==> config.mk <==
export PLATFORM = asap7
export DESIGN_NAME = dmem_arbiter_flat
export DESIGN_NICKNAME = d
export VERILOG_FILES = /design/src/rtl/dmem_arbiter_pkg.sv /design/src/rtl/dmem_arbiter_if.sv /design/src/rtl/dmem_arbiter_sat_counter.sv /design/src/rtl/dmem_arbiter.sv /design/src/flat_wrapper.sv
export SDC_FILE = /design/constraint.sdc
export NUM_CORES = 1
export LEC_CHECK = 0
export ABC_AREA = 1
export BUFFER_PORTS_ARGS = -buffer_cell BUFx4_ASAP7_75t_R
export CELL_PAD_IN_SITES_DETAIL_PLACEMENT = 0
export CELL_PAD_IN_SITES_GLOBAL_PLACEMENT = 1
export CORE_MARGIN = 2.5
export CORE_UTILIZATION = 29
export CORNER = WC
export CTS_CLUSTER_SIZE = 8
export DETAILED_ROUTE_END_ITERATION = 8
export PLACE_DENSITY_LB_ADDON = 0.1
export SLEW_MARGIN = 20
export SYNTH_ARGS = -nofsm -noshare
export SYNTH_HDL_FRONTEND = slang
export SYNTH_SLANG_ARGS = --single-unit
==> constraint.sdc <==
# times in ps, capacitances in fF
create_clock -name clk -period 1170 [get_ports clk]
set_input_delay 175.5 -clock clk [delete_from_list [all_inputs] [get_ports clk]]
set_output_delay 175.5 -clock clk [all_outputs]
set_load 0.5 [all_outputs]
==> src/rtl/dmem_arbiter_pkg.sv <==
// Shared definitions for the data-memory arbiter: state encoding, port
// indices and the access-code widths of the data-memory interface.
package dmem_arbiter_pkg;

  typedef enum logic [1:0] {
    S_IDLE  = 2'd0,
    S_CORE  = 2'd1,
    S_DBG   = 2'd2,
    S_BURST = 2'd3
  } arb_state_t;

  localparam logic PORT_C = 1'b0;
  localparam logic PORT_D = 1'b1;

  localparam int WE_W = 2;
  localparam int RE_W = 3;

endpackage

==> src/rtl/dmem_arbiter_if.sv <==
// Bundle of core, debug and memory-side signals around the arbiter.
// master = requesters plus memory model, slave = the arbiter itself.
interface dmem_arbiter_if
  import dmem_arbiter_pkg::*;
#(
  parameter int CNT_W = 16
);
  logic            c_req;
  logic [31:0]     c_addr;
  logic [31:0]     c_wdata;
  logic [WE_W-1:0] c_we;
  logic [RE_W-1:0] c_re;
  logic            c_gnt;
  logic            c_stall;

  logic            d_req;
  logic            d_lock;
  logic [31:0]     d_addr;
  logic [31:0]     d_wdata;
  logic [WE_W-1:0] d_we;
  logic [RE_W-1:0] d_re;
  logic            d_gnt;

  logic [31:0]     m_addr;
  logic [31:0]     m_wdata;
  logic [WE_W-1:0] m_we;
  logic [RE_W-1:0] m_re;
  logic [31:0]     m_rdata;
  logic [31:0]     rdata;

  logic [CNT_W-1:0] conflict_cnt;

  modport master (
    output c_req, c_addr, c_wdata, c_we, c_re,
    output d_req, d_lock, d_addr, d_wdata, d_we, d_re,
    output m_rdata,
    input  c_gnt, c_stall, d_gnt,
    input  m_addr, m_wdata, m_we, m_re, rdata, conflict_cnt
  );

  modport slave (
    input  c_req, c_addr, c_wdata, c_we, c_re,
    input  d_req, d_lock, d_addr, d_wdata, d_we, d_re,
    input  m_rdata,
    output c_gnt, c_stall, d_gnt,
    output m_addr, m_wdata, m_we, m_re, rdata, conflict_cnt
  );

endinterface

==> src/rtl/dmem_arbiter_sat_counter.sv <==
// Up-counter that sticks at MAX instead of wrapping; clr has priority over inc.
module sat_counter #(
  parameter int           W   = 8,
  parameter logic [W-1:0] MAX = '1
) (
  input  logic         clk,
  input  logic         rst,
  input  logic         inc,
  input  logic         clr,
  output logic [W-1:0] cnt
);

  // Saturating count register
  always_ff @(posedge clk or negedge rst) begin
    if (!rst) begin
      cnt <= '0;
    end else if (clr) begin
      cnt <= '0;
    end else if (inc && (cnt != MAX)) begin
      cnt <= cnt + W'(1);
    end else begin
      cnt <= cnt;
    end
  end

endmodule

==> src/rtl/dmem_arbiter.sv <==
// Same-cycle arbiter sharing the single-port data memory between the core
// and the debug loader: round-robin, locked debug bursts, core starvation cap.
module dmem_arbiter
  import dmem_arbiter_pkg::*;
#(
  parameter int MAX_BURST    = 8,
  parameter int STARVE_LIMIT = 4,
  parameter int CNT_W        = 16
) (
  input  logic           clk,
  input  logic           rst,
  dmem_arbiter_if.slave  bus
);

  localparam logic [7:0] MAX_BURST_C    = 8'(MAX_BURST);
  localparam logic [7:0] STARVE_LIMIT_C = 8'(STARVE_LIMIT);

  arb_state_t state_r;
  logic       last_gnt_r;
  logic [7:0] burst_cnt_r;
  logic [7:0] starve_cnt_r;

  logic c_req_s;
  logic d_req_s;
  logic burst_hold_s;
  logic c_gnt_s;
  logic d_gnt_s;
  logic c_stall_s;

  // While reset is held every request is masked so the outputs sit idle.
  assign c_req_s      = bus.c_req & rst;
  assign d_req_s      = bus.d_req & rst;
  assign burst_hold_s = (state_r == S_BURST) && d_req_s && bus.d_lock &&
                        (burst_cnt_r < MAX_BURST_C);
  assign c_stall_s    = c_req_s & ~c_gnt_s;

  // Grant resolution: starvation cap, then burst, then round-robin
  always_comb begin
    c_gnt_s = 1'b0;
    d_gnt_s = 1'b0;
    if (c_req_s && (starve_cnt_r == STARVE_LIMIT_C)) begin
      c_gnt_s = 1'b1;
    end else if (burst_hold_s) begin
      d_gnt_s = 1'b1;
    end else if (c_req_s && d_req_s) begin
      if (last_gnt_r == PORT_D) begin
        c_gnt_s = 1'b1;
      end else begin
        d_gnt_s = 1'b1;
      end
    end else if (c_req_s) begin
      c_gnt_s = 1'b1;
    end else if (d_req_s) begin
      d_gnt_s = 1'b1;
    end else begin
      c_gnt_s = 1'b0;
      d_gnt_s = 1'b0;
    end
  end

  // Memory-side mux driven by the winning port
  always_comb begin
    bus.m_addr  = 32'd0;
    bus.m_wdata = 32'd0;
    bus.m_we    = 2'd0;
    bus.m_re    = 3'd0;
    case ({c_gnt_s, d_gnt_s})
      2'b10: begin
        bus.m_addr  = bus.c_addr;
        bus.m_wdata = bus.c_wdata;
        bus.m_we    = bus.c_we;
        bus.m_re    = bus.c_re;
      end
      2'b01: begin
        bus.m_addr  = bus.d_addr;
        bus.m_wdata = bus.d_wdata;
        bus.m_we    = bus.d_we;
        bus.m_re    = bus.d_re;
      end
      default: begin
        bus.m_addr  = 32'd0;
        bus.m_wdata = 32'd0;
        bus.m_we    = 2'd0;
        bus.m_re    = 3'd0;
      end
    endcase
  end

  assign bus.c_gnt   = c_gnt_s;
  assign bus.d_gnt   = d_gnt_s;
  assign bus.c_stall = c_stall_s;
  assign bus.rdata   = bus.m_rdata;

  // Arbitration state, round-robin pointer and burst length
  always_ff @(posedge clk or negedge rst) begin
    if (!rst) begin
      state_r     <= S_IDLE;
      last_gnt_r  <= PORT_D;
      burst_cnt_r <= 8'd0;
    end else if (c_gnt_s) begin
      state_r     <= S_CORE;
      last_gnt_r  <= PORT_C;
      burst_cnt_r <= 8'd0;
    end else if (d_gnt_s) begin
      last_gnt_r <= PORT_D;
      if (bus.d_lock) begin
        state_r     <= S_BURST;
        // A locked grant outside a live burst opens a fresh one.
        burst_cnt_r <= burst_hold_s ? (burst_cnt_r + 8'd1) : 8'd1;
      end else begin
        state_r     <= S_DBG;
        burst_cnt_r <= 8'd0;
      end
    end else begin
      state_r     <= S_IDLE;
      last_gnt_r  <= last_gnt_r;
      burst_cnt_r <= 8'd0;
    end
  end

  sat_counter #(
    .W   (8),
    .MAX (STARVE_LIMIT_C)
  ) u_starve_cnt (
    .clk (clk),
    .rst (rst),
    .inc (c_stall_s),
    .clr (c_gnt_s | ~c_req_s),
    .cnt (starve_cnt_r)
  );

  sat_counter #(
    .W   (CNT_W),
    .MAX ({CNT_W{1'b1}})
  ) u_conflict_cnt (
    .clk (clk),
    .rst (rst),
    .inc (c_stall_s),
    .clr (1'b0),
    .cnt (bus.conflict_cnt)
  );

endmodule

==> src/flat_wrapper.sv <==
// flat-port wrapper written by rule: the top's interface ports become plain ports
module dmem_arbiter_flat import dmem_arbiter_pkg::*;
#(
  parameter int MAX_BURST    = 8,
  parameter int STARVE_LIMIT = 4,
  parameter int CNT_W        = 16
)
  (clk, rst, bus_c_req, bus_c_addr, bus_c_wdata, bus_c_we, bus_c_re, bus_d_req, bus_d_lock, bus_d_addr, bus_d_wdata, bus_d_we, bus_d_re, bus_m_rdata, bus_c_gnt, bus_c_stall, bus_d_gnt, bus_m_addr, bus_m_wdata, bus_m_we, bus_m_re, bus_rdata, bus_conflict_cnt);
  dmem_arbiter_if #(.CNT_W(CNT_W)) bus_i ();
  input  logic clk;
  input  logic rst;
  input wire logic [$bits(bus_i.c_req)-1:0] bus_c_req;
  input wire logic [$bits(bus_i.c_addr)-1:0] bus_c_addr;
  input wire logic [$bits(bus_i.c_wdata)-1:0] bus_c_wdata;
  input wire logic [$bits(bus_i.c_we)-1:0] bus_c_we;
  input wire logic [$bits(bus_i.c_re)-1:0] bus_c_re;
  input wire logic [$bits(bus_i.d_req)-1:0] bus_d_req;
  input wire logic [$bits(bus_i.d_lock)-1:0] bus_d_lock;
  input wire logic [$bits(bus_i.d_addr)-1:0] bus_d_addr;
  input wire logic [$bits(bus_i.d_wdata)-1:0] bus_d_wdata;
  input wire logic [$bits(bus_i.d_we)-1:0] bus_d_we;
  input wire logic [$bits(bus_i.d_re)-1:0] bus_d_re;
  input wire logic [$bits(bus_i.m_rdata)-1:0] bus_m_rdata;
  output wire logic [$bits(bus_i.c_gnt)-1:0] bus_c_gnt;
  output wire logic [$bits(bus_i.c_stall)-1:0] bus_c_stall;
  output wire logic [$bits(bus_i.d_gnt)-1:0] bus_d_gnt;
  output wire logic [$bits(bus_i.m_addr)-1:0] bus_m_addr;
  output wire logic [$bits(bus_i.m_wdata)-1:0] bus_m_wdata;
  output wire logic [$bits(bus_i.m_we)-1:0] bus_m_we;
  output wire logic [$bits(bus_i.m_re)-1:0] bus_m_re;
  output wire logic [$bits(bus_i.rdata)-1:0] bus_rdata;
  output wire logic [$bits(bus_i.conflict_cnt)-1:0] bus_conflict_cnt;
  assign bus_i.c_req = bus_c_req;
  assign bus_i.c_addr = bus_c_addr;
  assign bus_i.c_wdata = bus_c_wdata;
  assign bus_i.c_we = bus_c_we;
  assign bus_i.c_re = bus_c_re;
  assign bus_i.d_req = bus_d_req;
  assign bus_i.d_lock = bus_d_lock;
  assign bus_i.d_addr = bus_d_addr;
  assign bus_i.d_wdata = bus_d_wdata;
  assign bus_i.d_we = bus_d_we;
  assign bus_i.d_re = bus_d_re;
  assign bus_i.m_rdata = bus_m_rdata;
  assign bus_c_gnt = bus_i.c_gnt;
  assign bus_c_stall = bus_i.c_stall;
  assign bus_d_gnt = bus_i.d_gnt;
  assign bus_m_addr = bus_i.m_addr;
  assign bus_m_wdata = bus_i.m_wdata;
  assign bus_m_we = bus_i.m_we;
  assign bus_m_re = bus_i.m_re;
  assign bus_rdata = bus_i.rdata;
  assign bus_conflict_cnt = bus_i.conflict_cnt;
  dmem_arbiter #(.MAX_BURST(MAX_BURST), .STARVE_LIMIT(STARVE_LIMIT), .CNT_W(CNT_W)) u_core (.clk(clk), .rst(rst), .bus(bus_i));
endmodule
======== Yosys cells after proc, flatten, opt, wreduce, memory -nomap -nowiden ========
Index checks and enable logic that the tools add are counted.
word-level totals
  register bits ........................... 35
  output and inout port bits .............. 120
cells by class
  add/subtract/negate cells ............... 3
  $lt $le $gt $ge ......................... 1
  eq/ne operators ......................... 6
  multiplexer cells ....................... 26
  bitwise operators ....................... 6
  reductions and logical operators ........ 9
operators by type and width
  kind                   number
  $pmux 32 s2            2
  $mux 8                 6
  $add 16x1->16 const B  1
  $add 8x1->8 const B    2
  $ne 16x16->1 const B   1
  $mux 1                 14
  $eq 8x3->1 const B     1
  $lt 8x4->1 const B     1
  $ne 8x3->1 const B     1
  $logic_and 1x1->1      7
  $pmux 3 s2             1
  $eq 2x2->1 const B     2
  $mux 2                 2
  $pmux 2 s2             1
  $reduce_bool 2->1      2
  $and 1x1->1            3
  $eq 2x1->1 const B     1
  $not 1->1              2
  $or 1x1->1             1

======== Longest topological paths before layout ========
Gate-level depths: netlist of the first run.
  depth after elaboration ................. 11
  depth in mapped cells ................... 9

======== Hierarchy ========
From an unflattened synthesis of the first run, not the netlist that was laid out.
unflattened totals
  cells, all modules ...................... 542
  area total of the unflattened synthesis .. 71.675 um2
by module, submodules not included
  module                               times used  cells an instance  area each (um2)
  dmem_arbiter                         1           325                43.740
  sat_counter (u_core.u_conflict_cnt)  1           145                18.706
  sat_counter (u_core.u_starve_cnt)    1           72                 9.229

======== Worst setup path before layout of the first run ========
No wires, ideal clock.
  kind .................................... input to output
  start ................................... input port bus_c_req
  end ..................................... output port bus_m_addr[0]
  arrival time ............................ 442.7 ps
  required time ........................... 994.5 ps
  path slack .............................. 551.8 ps
  cell stages on the path ................. 7
  path buffers ............................ 1
  cells stage by stage .................... NAND2x1 -> NOR3x1 -> NAND2x1 -> AND2x2 -> INVx1 -> BUFx2 -> AO22x1
between the ends
  word-level cells in the longest chain between the ends .. 7
  elaborated cells between the ends (all ways) .. 14
  classes of those cells .................. eq/ne: 2; mux: 9; bitwise: 1; reduce/logical: 2
RTL lines
  item                                         RTL line                                text
  start: declaration                           flat_wrapper.sv:12                      input wire logic [$bits(bus_i.c_req)-1:0] bus_c_req;
  $and 1x1->1 *                                dmem_arbiter.sv:31                      assign c_req_s = bus.c_req & rst;
  $mux 1 or $logic_and 1x1->1 (tied branches)  dmem_arbiter.sv:51, dmem_arbiter.sv:45
  $mux 1                                       dmem_arbiter.sv:45                      end else if (c_req_s && d_req_s) begin
  $mux 1                                       dmem_arbiter.sv:43                      end else if (burst_hold_s) begin
  $mux 1                                       dmem_arbiter.sv:41                      if (c_req_s && (starve_cnt_r == STARVE_LIMIT_C)) begin
  $eq 2x1->1 or $eq 2x2->1 (tied branches)     dmem_arbiter.sv:67                      case ({c_gnt_s, d_gnt_s})
  $pmux 32 s2 *                                dmem_arbiter.sv:67
  end: declaration                             flat_wrapper.sv:27                      output wire logic [$bits(bus_i.m_addr)-1:0] bus_m_addr;
Every way passes the cells marked *; elsewhere a longest branch is shown, timed or not.

======== Worst setup path in the final report of the first run ========
  start ................................... input port rst
  end ..................................... output port bus_m_wdata[25]
between the ends
  word-level cells in the longest chain between the ends .. 8
  elaborated cells between the ends (all ways) .. 19
  classes of those cells .................. eq/ne: 2; mux: 10; bitwise: 2; reduce/logical: 5
RTL lines
  item                                         RTL line                                text
  start: declaration                           flat_wrapper.sv:11                      input logic rst;
  $and 1x1->1                                  dmem_arbiter.sv:32                      assign d_req_s = bus.d_req & rst;
  $mux 1 or $logic_and 1x1->1 (tied branches)  dmem_arbiter.sv:53, dmem_arbiter.sv:33
  $mux 1 or $logic_and 1x1->1 (tied branches)  dmem_arbiter.sv:51, dmem_arbiter.sv:33
  $mux 1 or $logic_and 1x1->1 (tied branches)  dmem_arbiter.sv:45, dmem_arbiter.sv:33
  $mux 1                                       dmem_arbiter.sv:43
  $mux 1                                       dmem_arbiter.sv:41
  $eq 2x1->1 or $eq 2x2->1 (tied branches)     dmem_arbiter.sv:67
  $pmux 32 s2 *                                dmem_arbiter.sv:67
  end: declaration                             flat_wrapper.sv:28                      output wire logic [$bits(bus_i.m_wdata)-1:0] bus_m_wdata;
Marks and branches as above.

==> out/results.txt, run 1 <==
Reg power frac -> 27.3%
Fmax achieved -> 1190 MHz
Number of global-route vias before repair -> 3816
Period minus WS final -> 838 ps
CTS sink cnt -> 31
Max-cap violation count -> 0
Switching Share -> 32.6%
M3 GRT Util -> 10.7%
Switch Pwr -> 34.2 uW
Core ar. -> 132 um2
# DRC -> 0
Fin. max-slew vios -> 0
Insertion delay to the later sink of the worst-skew pair -> 79 ps
Routing usage on M2 -> 10.6%
Dpl cell area -> 63.3 um2
Final nets -> 701
Final setup margin -> 332 ps
Synth warnings -> 1
# setup viols final -> 0
Largest net degree at the start of global routing -> 58
CTS tree -> done
DR pass1 iterations -> 4
Initial Util -> 30.1%
Most used routing layer -> M3
Gr ovfl total -> 0
RSZ-0062 raised after global routing -> no
Port bufs -> 230
Final hold vios -> 0
H-tree levels -> 2
Arrival @ worst endpoint -> 662 ps
Pre-CTS WS -> 278 ps
Crit-path max FO -> 33
Crit end category -> primary output
Via count -> 3919
Relative slew margins -> 29.5%
First-pass GRT wire length -> 2450 um
1st-iter DRT viols -> 57
Clock root buffer -> BUFx4
Mapped Cells -> 302
M4 GRT Util -> 7.35%
CTS Buf Count -> 5
Gate power share -> 54.0%
VDD IR max -> 0.000514 V
Post-CTS Resized -> 0
Fin crit share -> 71.6%
Status -> complete, no violations
Pwr Density -> 1610 nW/um2
Die ar. -> 279 um2
Post-CTS Setup Repair Bufs -> 0
Int Power -> 69.7 uW
Slew of the pin with the lowest slew margin -> 226 ps
Post-DP HPWL -> 1510 um
Unique masters post-synth -> 26
# fillers -> 726
CP Data Required Time -> 995 ps
Area taken by multi-input logic gates -> 22.5 um2
Total wire length -> 1730 um
CTS Hold Bufs -> 0
I/O pin total -> 295
Routability cong. -> 0.559
Fraction of layout cells with a size suffix above 1 -> 52.4%
ANT nets after route -> 0
Leakage -> 0.858 uW
Clock share of power -> 18.7%
Clock tree buffer depth -> 2
Area delta synth->final -> 63.9%
Critical path class -> primary input to primary output
Setup TNS -> 0 ps
GR Util All Layers -> 7.28%
FP Rows -> 42
Yosys reg bits -> 31
Vias per inst -> 6.41
Sequential fraction of the synthesis area -> 29.6%
Die X -> 16.7 um
Routed WL per cell -> 2.83 um
Clock transition at path regs -> 32 ps
Startpoint Class -> primary input
Chip height -> 16.7 um
Utilization after layout -> 49.4%
Setup Skew -> 5.66 ps
Mean post-synth cell area -> 0.131 um2
FF/Latch Area -> 11.8 um2
Design Area, Final -> 65.0 um2
Hold/Removal Path Class -> flip-flop to flip-flop
Cell area after synthesis -> 39.7 um2
N_diodes -> 0
-- final cells by class --
cell class | instances | area share (%)
tie cells | 31 | 2.09
clock buffers | 8 | 1.43
multi-input cells | 188 | 34.6
flip-flops and latches | 31 | 18.1
repair buffers | 236 | 37.6
well taps | 84 | 3.77
inverters | 33 | 2.47
-- cell usage in the layout (no fill, tap or decap) --
cell type / synthesis / layout
AND2x2: 5 / 5
AND3x1: 10 / 10
AND5x1: 1 / 1
AO21x1: 7 / 7
AO22x1: 69 / 69
AOI21x1: 3 / 3
BUFx10: 0 / 4
BUFx2: 46 / 3
BUFx4: 0 / 235
BUFx8: 0 / 2
DFFASRHQNx1: 31 / 31
INVx1: 27 / 26
INVx2: 4 / 5
INVx4: 2 / 2
NAND2x1: 21 / 21
NAND2x2: 2 / 2
NAND3x1: 2 / 2
NAND3x2: 2 / 2
NOR2x1: 13 / 13
NOR2x2: 3 / 3
NOR3x1: 4 / 4
OAI21x1: 31 / 31
OR2x2: 1 / 1
OR3x1: 2 / 2
TIEHIx1: 1 / 31
XNOR2x2: 1 / 1
XOR2x2: 11 / 11
-- worst max-delay path: stages --
cell,delay [ps]
BUFx4,71
NAND2x1,60
NOR3x1,32
NAND2x1,48
AND2x2,53
INVx2,20
BUFx10,44
BUFx10,47
AO22x1,48
BUFx4,43
-- path summary, 6_finish.rpt --
kind / startpoint / endpoint / slack [ps] / cells after the start
min reg2reg: u_core.burst_cnt_r[1] / u_core.burst_cnt_r[1] / 100 / 2
max reg2reg: u_core.u_starve_cnt.cnt[6] / u_core.u_conflict_cnt.cnt[7] / 666 / 7
min: u_core.burst_cnt_r[1] / u_core.burst_cnt_r[1] / 100 / 2
min in group asynchronous: rst / u_core.u_conflict_cnt.cnt[3] / 113 / 1
max in group asynchronous: rst / u_core.last_gnt_r / 978 / 1
max: rst / bus_m_wdata[25] / 332 / 10
-- cell usage after synthesis --
library cell  count  area share [%]
AO22x1           69              23
BUFx2            46             8.5
DFFASRHQNx1      31              30
OAI21x1          31             9.1
INVx1            27             3.0
NAND2x1          21             4.6
NOR2x1           13             2.9
XOR2x2           11             4.4
AND3x1           10             2.2
AO21x1            7             1.5
AND2x2            5             1.1
INVx2             4            0.59
NOR3x1            4             1.6
AOI21x1           3            0.88
NOR2x2            3             1.1
BUFx3             2            0.44
INVx4             2            0.44
NAND2x2           2            0.74
NAND3x1           2            0.81
NAND3x2           2             1.5
OR3x1             2            0.44
AND5x1            1            0.29
BUFx12f           1            0.66
OR2x2             1            0.22
TIEHIx1           1            0.11
XNOR2x2           1            0.40
-- metrics by stage --
stage / power, uW / hold WS [ps] / cells
floorplan: 57.8 / 95.0 / 332
global placement: 85.7 / 98.1 / 599
detailed placement: 86.0 / 101 / 599
CTS: 106 / 101 / 607
global route: 110 / 104 / 611
finish: 105 / 99.6 / 611
-- cells by family after synthesis --
group / count (synthesis) / share of synthesized area, %
AO/OA/AOI/OAI: 110 / 34.4
flip-flops: 31 / 29.6
buffers and inverters: 82 / 13.6
other: 1 / 0.110
XOR/XNOR: 12 / 4.85
AND/OR/NAND/NOR: 66 / 17.5
-- metal layers --
metal / wire, um / up-vias
M1: - / 1439
M3: 591 / 347
M4: 336 / 228
M2: 440 / 1889
M7: 0 / -
M6: 1 / 0
M5: 360 / 16
-- state kept, by name, summed over array words and instances, names as in the netlist --
| register | flops |
|---|---|
| u_core.u_conflict_cnt.cnt | 16 |
| u_core.u_starve_cnt.cnt | 8 |
| u_core.burst_cnt_r | 4 |
| u_core.state_r | 2 |
| u_core.last_gnt_r | 1 |
-- power groups by stage --
stage / registers (uW) / clock network (uW) / logic [uW]
final: 28.6 / 19.6 / 56.6
after global routing: 29.0 / 20.6 / 60.1
after CTS: 28.7 / 19.9 / 57.0
after detailed placement: 29.2 / 0 / 56.8
after global placement: 29.1 / 0 / 56.6
after floorplan: 28.7 / 0 / 29.1
(Power assumes the default switching activity.)
==> run 2, diff against run 1 <==
- CORE_UTILIZATION: 29 -> 24
- clock period: 1170 -> 740 ps (I/O delays scaled with it)
==> out/results.txt, run 2 (synthesis gave the netlist of run 1 again) <==
Status -> complete, no violations
I/O pin total -> 295
M4 wire length -> 284 um
Fraction of layout cells with a size suffix above 1 -> 52.4%
CTS tree -> done
Routed WL per cell -> 2.83 um
Chip height -> 17.9 um
Total wire length -> 1750 um
Largest register FFs -> 16
Utilization after layout -> 40.8%
Crit end category -> primary output
Arrival @ worst endpoint -> 560 ps
Gr ovfl total -> 0
Fin crit share -> 90.7%
Clock tree buffer depth -> 2
Post-CTS Setup Repair Bufs -> 0
Gate power share -> 54.3%
1st-iter DRT viols -> 102
Startpoint Class -> flip-flop
N_diodes -> 0
Design Area, Final -> 64.9 um2
Area taken by multi-input logic gates -> 22.5 um2
Routability cong. -> 0.570
FP Rows -> 46
Pwr Total -> 163 uW
Core ar. -> 159 um2
VDD IR max -> 0.000831 V
Setup TNS -> 0 ps
First-pass GRT wire length -> 2460 um
Initial Util -> 25.0%
Slew of the pin with the lowest slew margin -> 224 ps
Vias per inst -> 6.22
Largest net degree at the start of global routing -> 29
Post-DP HPWL -> 1550 um
Max-cap violation count -> 0
# DRC -> 0
Int Power -> 108 uW
CTS Buf Count -> 5
Clock transition at path regs -> 31 ps
Commonest cells after routing, fill and taps aside -> BUFx4, AO22x1, OAI21x1, DFFASRHQNx1, TIEHIx1
RSZ-0062 raised after global routing -> no
Largest registers -> u_core.u_conflict_cnt.cnt: 16 flops, u_core.u_starve_cnt.cnt: 8 flops, u_core.burst_cnt_r: 4 flops
# fillers -> 845
GR Util All Layers -> 6.44%
# setup viols final -> 0
Critical path class -> flip-flop to primary output
DR pass1 iterations -> 4
Dpl cell area -> 64.0 um2
Reg power frac -> 27.8%
Number of global-route vias before repair -> 3705
Port bufs -> 230
FF/Latch Area -> 11.8 um2
Leakage -> 0.843 uW
Fin. max-slew vios -> 0
CTS sink cnt -> 31
ANT nets after route -> 0
Fmax achieved -> 1490 MHz
Top reg by flops -> u_core.u_conflict_cnt.cnt
Clock root buffer -> BUFx4
Area delta synth->final -> 63.6%
Insertion delay to the later sink of the worst-skew pair -> 78 ps
Pwr Density -> 2510 nW/um2
Hold/Removal Path Class -> primary input to async pin
CP Data Required Time -> 629 ps
Switching Share -> 33.2%
Fin Hold WS -> 30.8 ps
Final nets -> 701
Crit-path max FO -> 24
Switch Pwr -> 54.2 uW
Post-CTS Resized -> 0
Via count -> 3853
Die X -> 17.9 um
M3 wire length -> 611 um
Clock share of power -> 17.9%
Final hold vios -> 0
M2 WL -> 455 um
Relative slew margins -> 30.1%
Commonest non-fill, non-tap cell in the layout -> BUFx4
Die ar. -> 319 um2
Setup Skew -> 5.36 ps
Period minus WS final -> 671 ps
H-tree levels -> 2
CTS Hold Bufs -> 0
run 2: changes by cell type in the layout (fill, tap and decap cells not counted):
cell    delta
BUFx2      +1
BUFx6f     +3
BUFx10     -3
BUFx8      -2
BUFx3      +1
run 2: metal layers:
layer  up-vias  global-route usage, %  part of all wire, %
M1        1439                      -                    -
M2        1836                   9.48                   26
M3         338                   9.54                   35
M4         224                   5.61                   16
M5          16                   8.35                   23
M6           0                 0.0758                0.057
M7           -                      0                    0
run 2: per-stage QoR:
stage / std cells / setup slack (ps)
detailed placement: 611 / 105
finish: 619 / 69.0
global route: 619 / 38.0
CTS: 619 / 63.9
global placement: 611 / 110
floorplan: 332 / 250
run 2: final timing paths:
kind / start / endpoint / cells after the start / slack, ps
max reg2reg: u_core.u_conflict_cnt.cnt[1] / u_core.u_conflict_cnt.cnt[11] / 8 / 280
max in group asynchronous: rst / u_core.u_starve_cnt.cnt[2] / 2 / 578
max: u_core.u_starve_cnt.cnt[6] / bus_m_addr[8] / 8 / 69
min: rst / u_core.u_starve_cnt.cnt[0] / 1 / 31
min in group clk: bus_d_lock / u_core.burst_cnt_r[0] / 2 / 70
min reg2reg: u_core.burst_cnt_r[1] / u_core.burst_cnt_r[1] / 2 / 100
run 2: area by class of cell:
cell class                      instances  share of cell area [%]
Inverter                               33                    2.47
Clock buffer                            8                    1.33
Multi-Input combinational cell        188                    34.7
Tap cell                               92                    4.13
Tie cell                               31                    2.09
Sequential cell                        31                    18.1
Timing Repair Buffer                  236                    37.2
run 2: critical path, cell delays in order (launching register included):
cell and delay (ps):
DFFASRHQNx1 121, NAND2x1 36, NOR3x1 30, NAND2x1 49, AND2x2 54, INVx2 42
BUFx6f 54, AO22x1 46, BUFx4 41
run 2: power groups by stage:
stage	Sequential (uW)	Combinational [uW]	Clock, uW
6_report	45.3	88.5	29.2
5_1_grt	45.8	94.1	31.7
4_1_cts	45.3	90.3	30.2
3_5_place_dp	46.0	90.1	0
3_3_place_gp	46.0	89.8	0
2_1_floorplan	45.3	45.9	0
==> run 3, diff against run 2 <==
- CORE_UTILIZATION: 24 -> 32
- SYNTH_HIERARCHICAL: unset -> 1
- SYNTH_MINIMUM_KEEP_SIZE: unset -> 0
==> out/results.txt, run 3 <==
1st-iter DRT viols -> 149
Critical path class -> flip-flop to primary output
I/O pin total -> 295
Largest register FFs -> 16
Clock root buffer -> BUFx4
Top cell type's share of synthesized area -> 17.5%
Sequential fraction of the synthesis area -> 16.4%
Routability cong. -> 0.544
Largest cells by area after synthesis -> NAND2x2, DFFASRHQNx1, NAND3x1
Max-cap violation count -> 0
Cell area after synthesis -> 71.7 um2
Post-synth top cells -> OAI21x1, NAND2x2, NAND3x1, BUFx2, NOR2x1
# setup viols final -> 0
Fraction of layout cells with a size suffix above 1 -> 52.1%
Biggest area consumer among synthesized cells -> NAND2x2
CTS tree -> done
GR Util All Layers -> 6.52%
Leakage -> 1.27 uW
Arrival @ worst endpoint -> 594 ps
Chip height -> 20.0 um
Fmax achieved -> 1420 MHz
Number of global-route vias before repair -> 5233
CTS Buf Count -> 5
Fin crit share -> 95.3%
Vias per inst -> 6.12
Synth warnings -> 35
Die X -> 20.0 um
Hold/Removal Path Class -> primary input to async pin
Async SR Flop Fraction -> 100%
DR pass1 iterations -> 4
Mapped Cells -> 542
N_diodes -> 0
Most frequent cell after synthesis -> OAI21x1
Largest net degree at the start of global routing -> 70
Area delta synth->final -> 33.8%
Largest registers -> u_core/u_conflict_cnt/cnt: 16 flops, u_core/u_starve_cnt/cnt: 8 flops, u_core/burst_cnt_r: 4 flops
FP Rows -> 54
Setup TNS -> 0 ps
Fin. max-slew vios -> 0
Reg2Reg Depth -> 12
Mean post-synth cell area -> 0.132 um2
Final hold vios -> 0
Commonest non-fill, non-tap cell in the layout -> BUFx4
CP Data Required Time -> 629 ps
Commonest cells after routing, fill and taps aside -> BUFx4, OAI21x1, NAND2x2, NAND3x1, NOR2x1
Insertion delay to the later sink of the worst-skew pair -> 78 ps
Post-DP HPWL -> 1860 um
RSZ-0062 raised after global routing -> no
Via count -> 5350
Yosys reg bits -> 31
Top reg by flops -> u_core/u_conflict_cnt/cnt
VDD IR max -> 0.000576 V
Unique masters post-synth -> 31
CTS sink cnt -> 31
Final nets -> 940
Startpoint Class -> flip-flop
Crit end category -> primary output
Post-synth top flop -> DFFASRHQNx1
Port bufs -> 230
Period minus WS final -> 705 ps
First-pass GRT wire length -> 3270 um
Initial Util -> 33.0%
Routed WL per cell -> 2.50 um
Clock tree buffer depth -> 2
Die ar. -> 399 um2
Status -> complete, no violations
Pwr Total -> 125 uW
ANT nets after route -> 0
Clock transition at path regs -> 30 ps
Crit-path max FO -> 30
H-tree levels -> 2
Relative slew margins -> 26.2%
Core ar. -> 217 um2
Setup Skew -> 4.25 ps
Gr ovfl total -> 0
Pwr Density -> 1300 nW/um2
# fillers -> 1136
# DRC -> 0
Total wire length -> 2180 um
Fin Hold WS -> 39.6 ps
Slew of the pin with the lowest slew margin -> 236 ps
[run 3: final cells by class]
type,instances,area (um2),share of cell area (%)
inverters,45,2.25,2.34
flip-flops and latches,31,11.8,12.3
clock buffers,8,0.860,0.897
repair buffers,250,25.7,26.8
tie cells,36,1.57,1.64
well taps,108,3.15,3.28
multi-input cells,396,50.6,52.7
[run 3: worst max-delay path, cell delays in order (launching register included)]
cell,delay (ps)
DFFASRHQNx1,118
INVx2,35
NOR2x1,31
NAND2x2,32
NOR3x2,34
BUFx5,56
BUFx16f,47
BUFx16f,45
OAI21x1,34
NAND2x2,19
BUFx4,41
[run 3: path summary, 6_finish.rpt]
check / to / slack (ps) / start
max: bus_m_addr[27] / 35 / u_core/u_starve_cnt/cnt[7]
max reg2reg: u_core/u_conflict_cnt/cnt[4] / 158 / u_core/u_starve_cnt/cnt[7]
min in group clk: u_core/state_r[0] / 85 / bus_d_lock
min reg2reg: u_core/last_gnt_r / 113 / u_core/last_gnt_r
min: u_core/u_conflict_cnt/cnt[3] / 40 / rst
max in group asynchronous: u_core/last_gnt_r / 558 / rst
[run 3: timing repair]
item | in CTS | in global routing
setup endpoints to repair | 0 | 29
resized for setup | 0 | 2
setup buffers | 0 | 6
hold endpoints to repair | 0 | 0
hold buffers | 0 | 0
[run 3: logic make-up (layout without fill, tap and decap cells)]
| family | count (synthesis) | count (layout) | share of synthesized area (%) |
|---|---|---|---|
| and+or+nand+nor | 271 | 271 | 49.8 |
| AOI/OAI and AO/OA | 116 | 116 | 18.8 |
| buffers and inverters | 111 | 303 | 12.8 |
| DFF | 31 | 31 | 16.4 |
| xor gates and xnor gates | 9 | 9 | 2.01 |
| other | 4 | 36 | 0.244 |
[run 3: per-stage QoR]
| step | utilization (%) | instances | area, um2 | worst slack (ps) |
|---|---|---|---|---|
| 3_3_place_gp | 43.2 | 858 | 93.9 | 108 |
| 3_5_place_dp | 43.2 | 858 | 93.9 | 96.1 |
| 2_1_floorplan | - | 574 | 73.1 | 181 |
| 5_1_grt | 44.1 | 874 | 95.9 | 2.34 |
| 4_1_cts | 43.6 | 866 | 94.8 | 33.9 |
| 6_report | 44.1 | 874 | 95.9 | 35.1 |
[run 3: report_power, final]
group / switching [uW] / total [uW] / internal (uW) / leakage, uW
Combinational: 31.3 / 71.1 / 38.7 / 1.20
Clock: 13.0 / 29.0 / 16.0 / 0.0144
Sequential: 1.01 / 24.8 / 23.8 / 0.0579
Total: 45.3 / 125 / 78.4 / 1.27
[run 3: layer usage]
layer | GRT usage [%] | wire length, um | up-vias
M1 | - | - | 2118
M4 | 4.79 | 301 | 152
M6 | 0.225 | 5 | 0
M3 | 10.6 | 860 | 304
M5 | 4.10 | 236 | 26
M7 | 0 | 0 | -
M2 | 13.0 | 778 | 2750
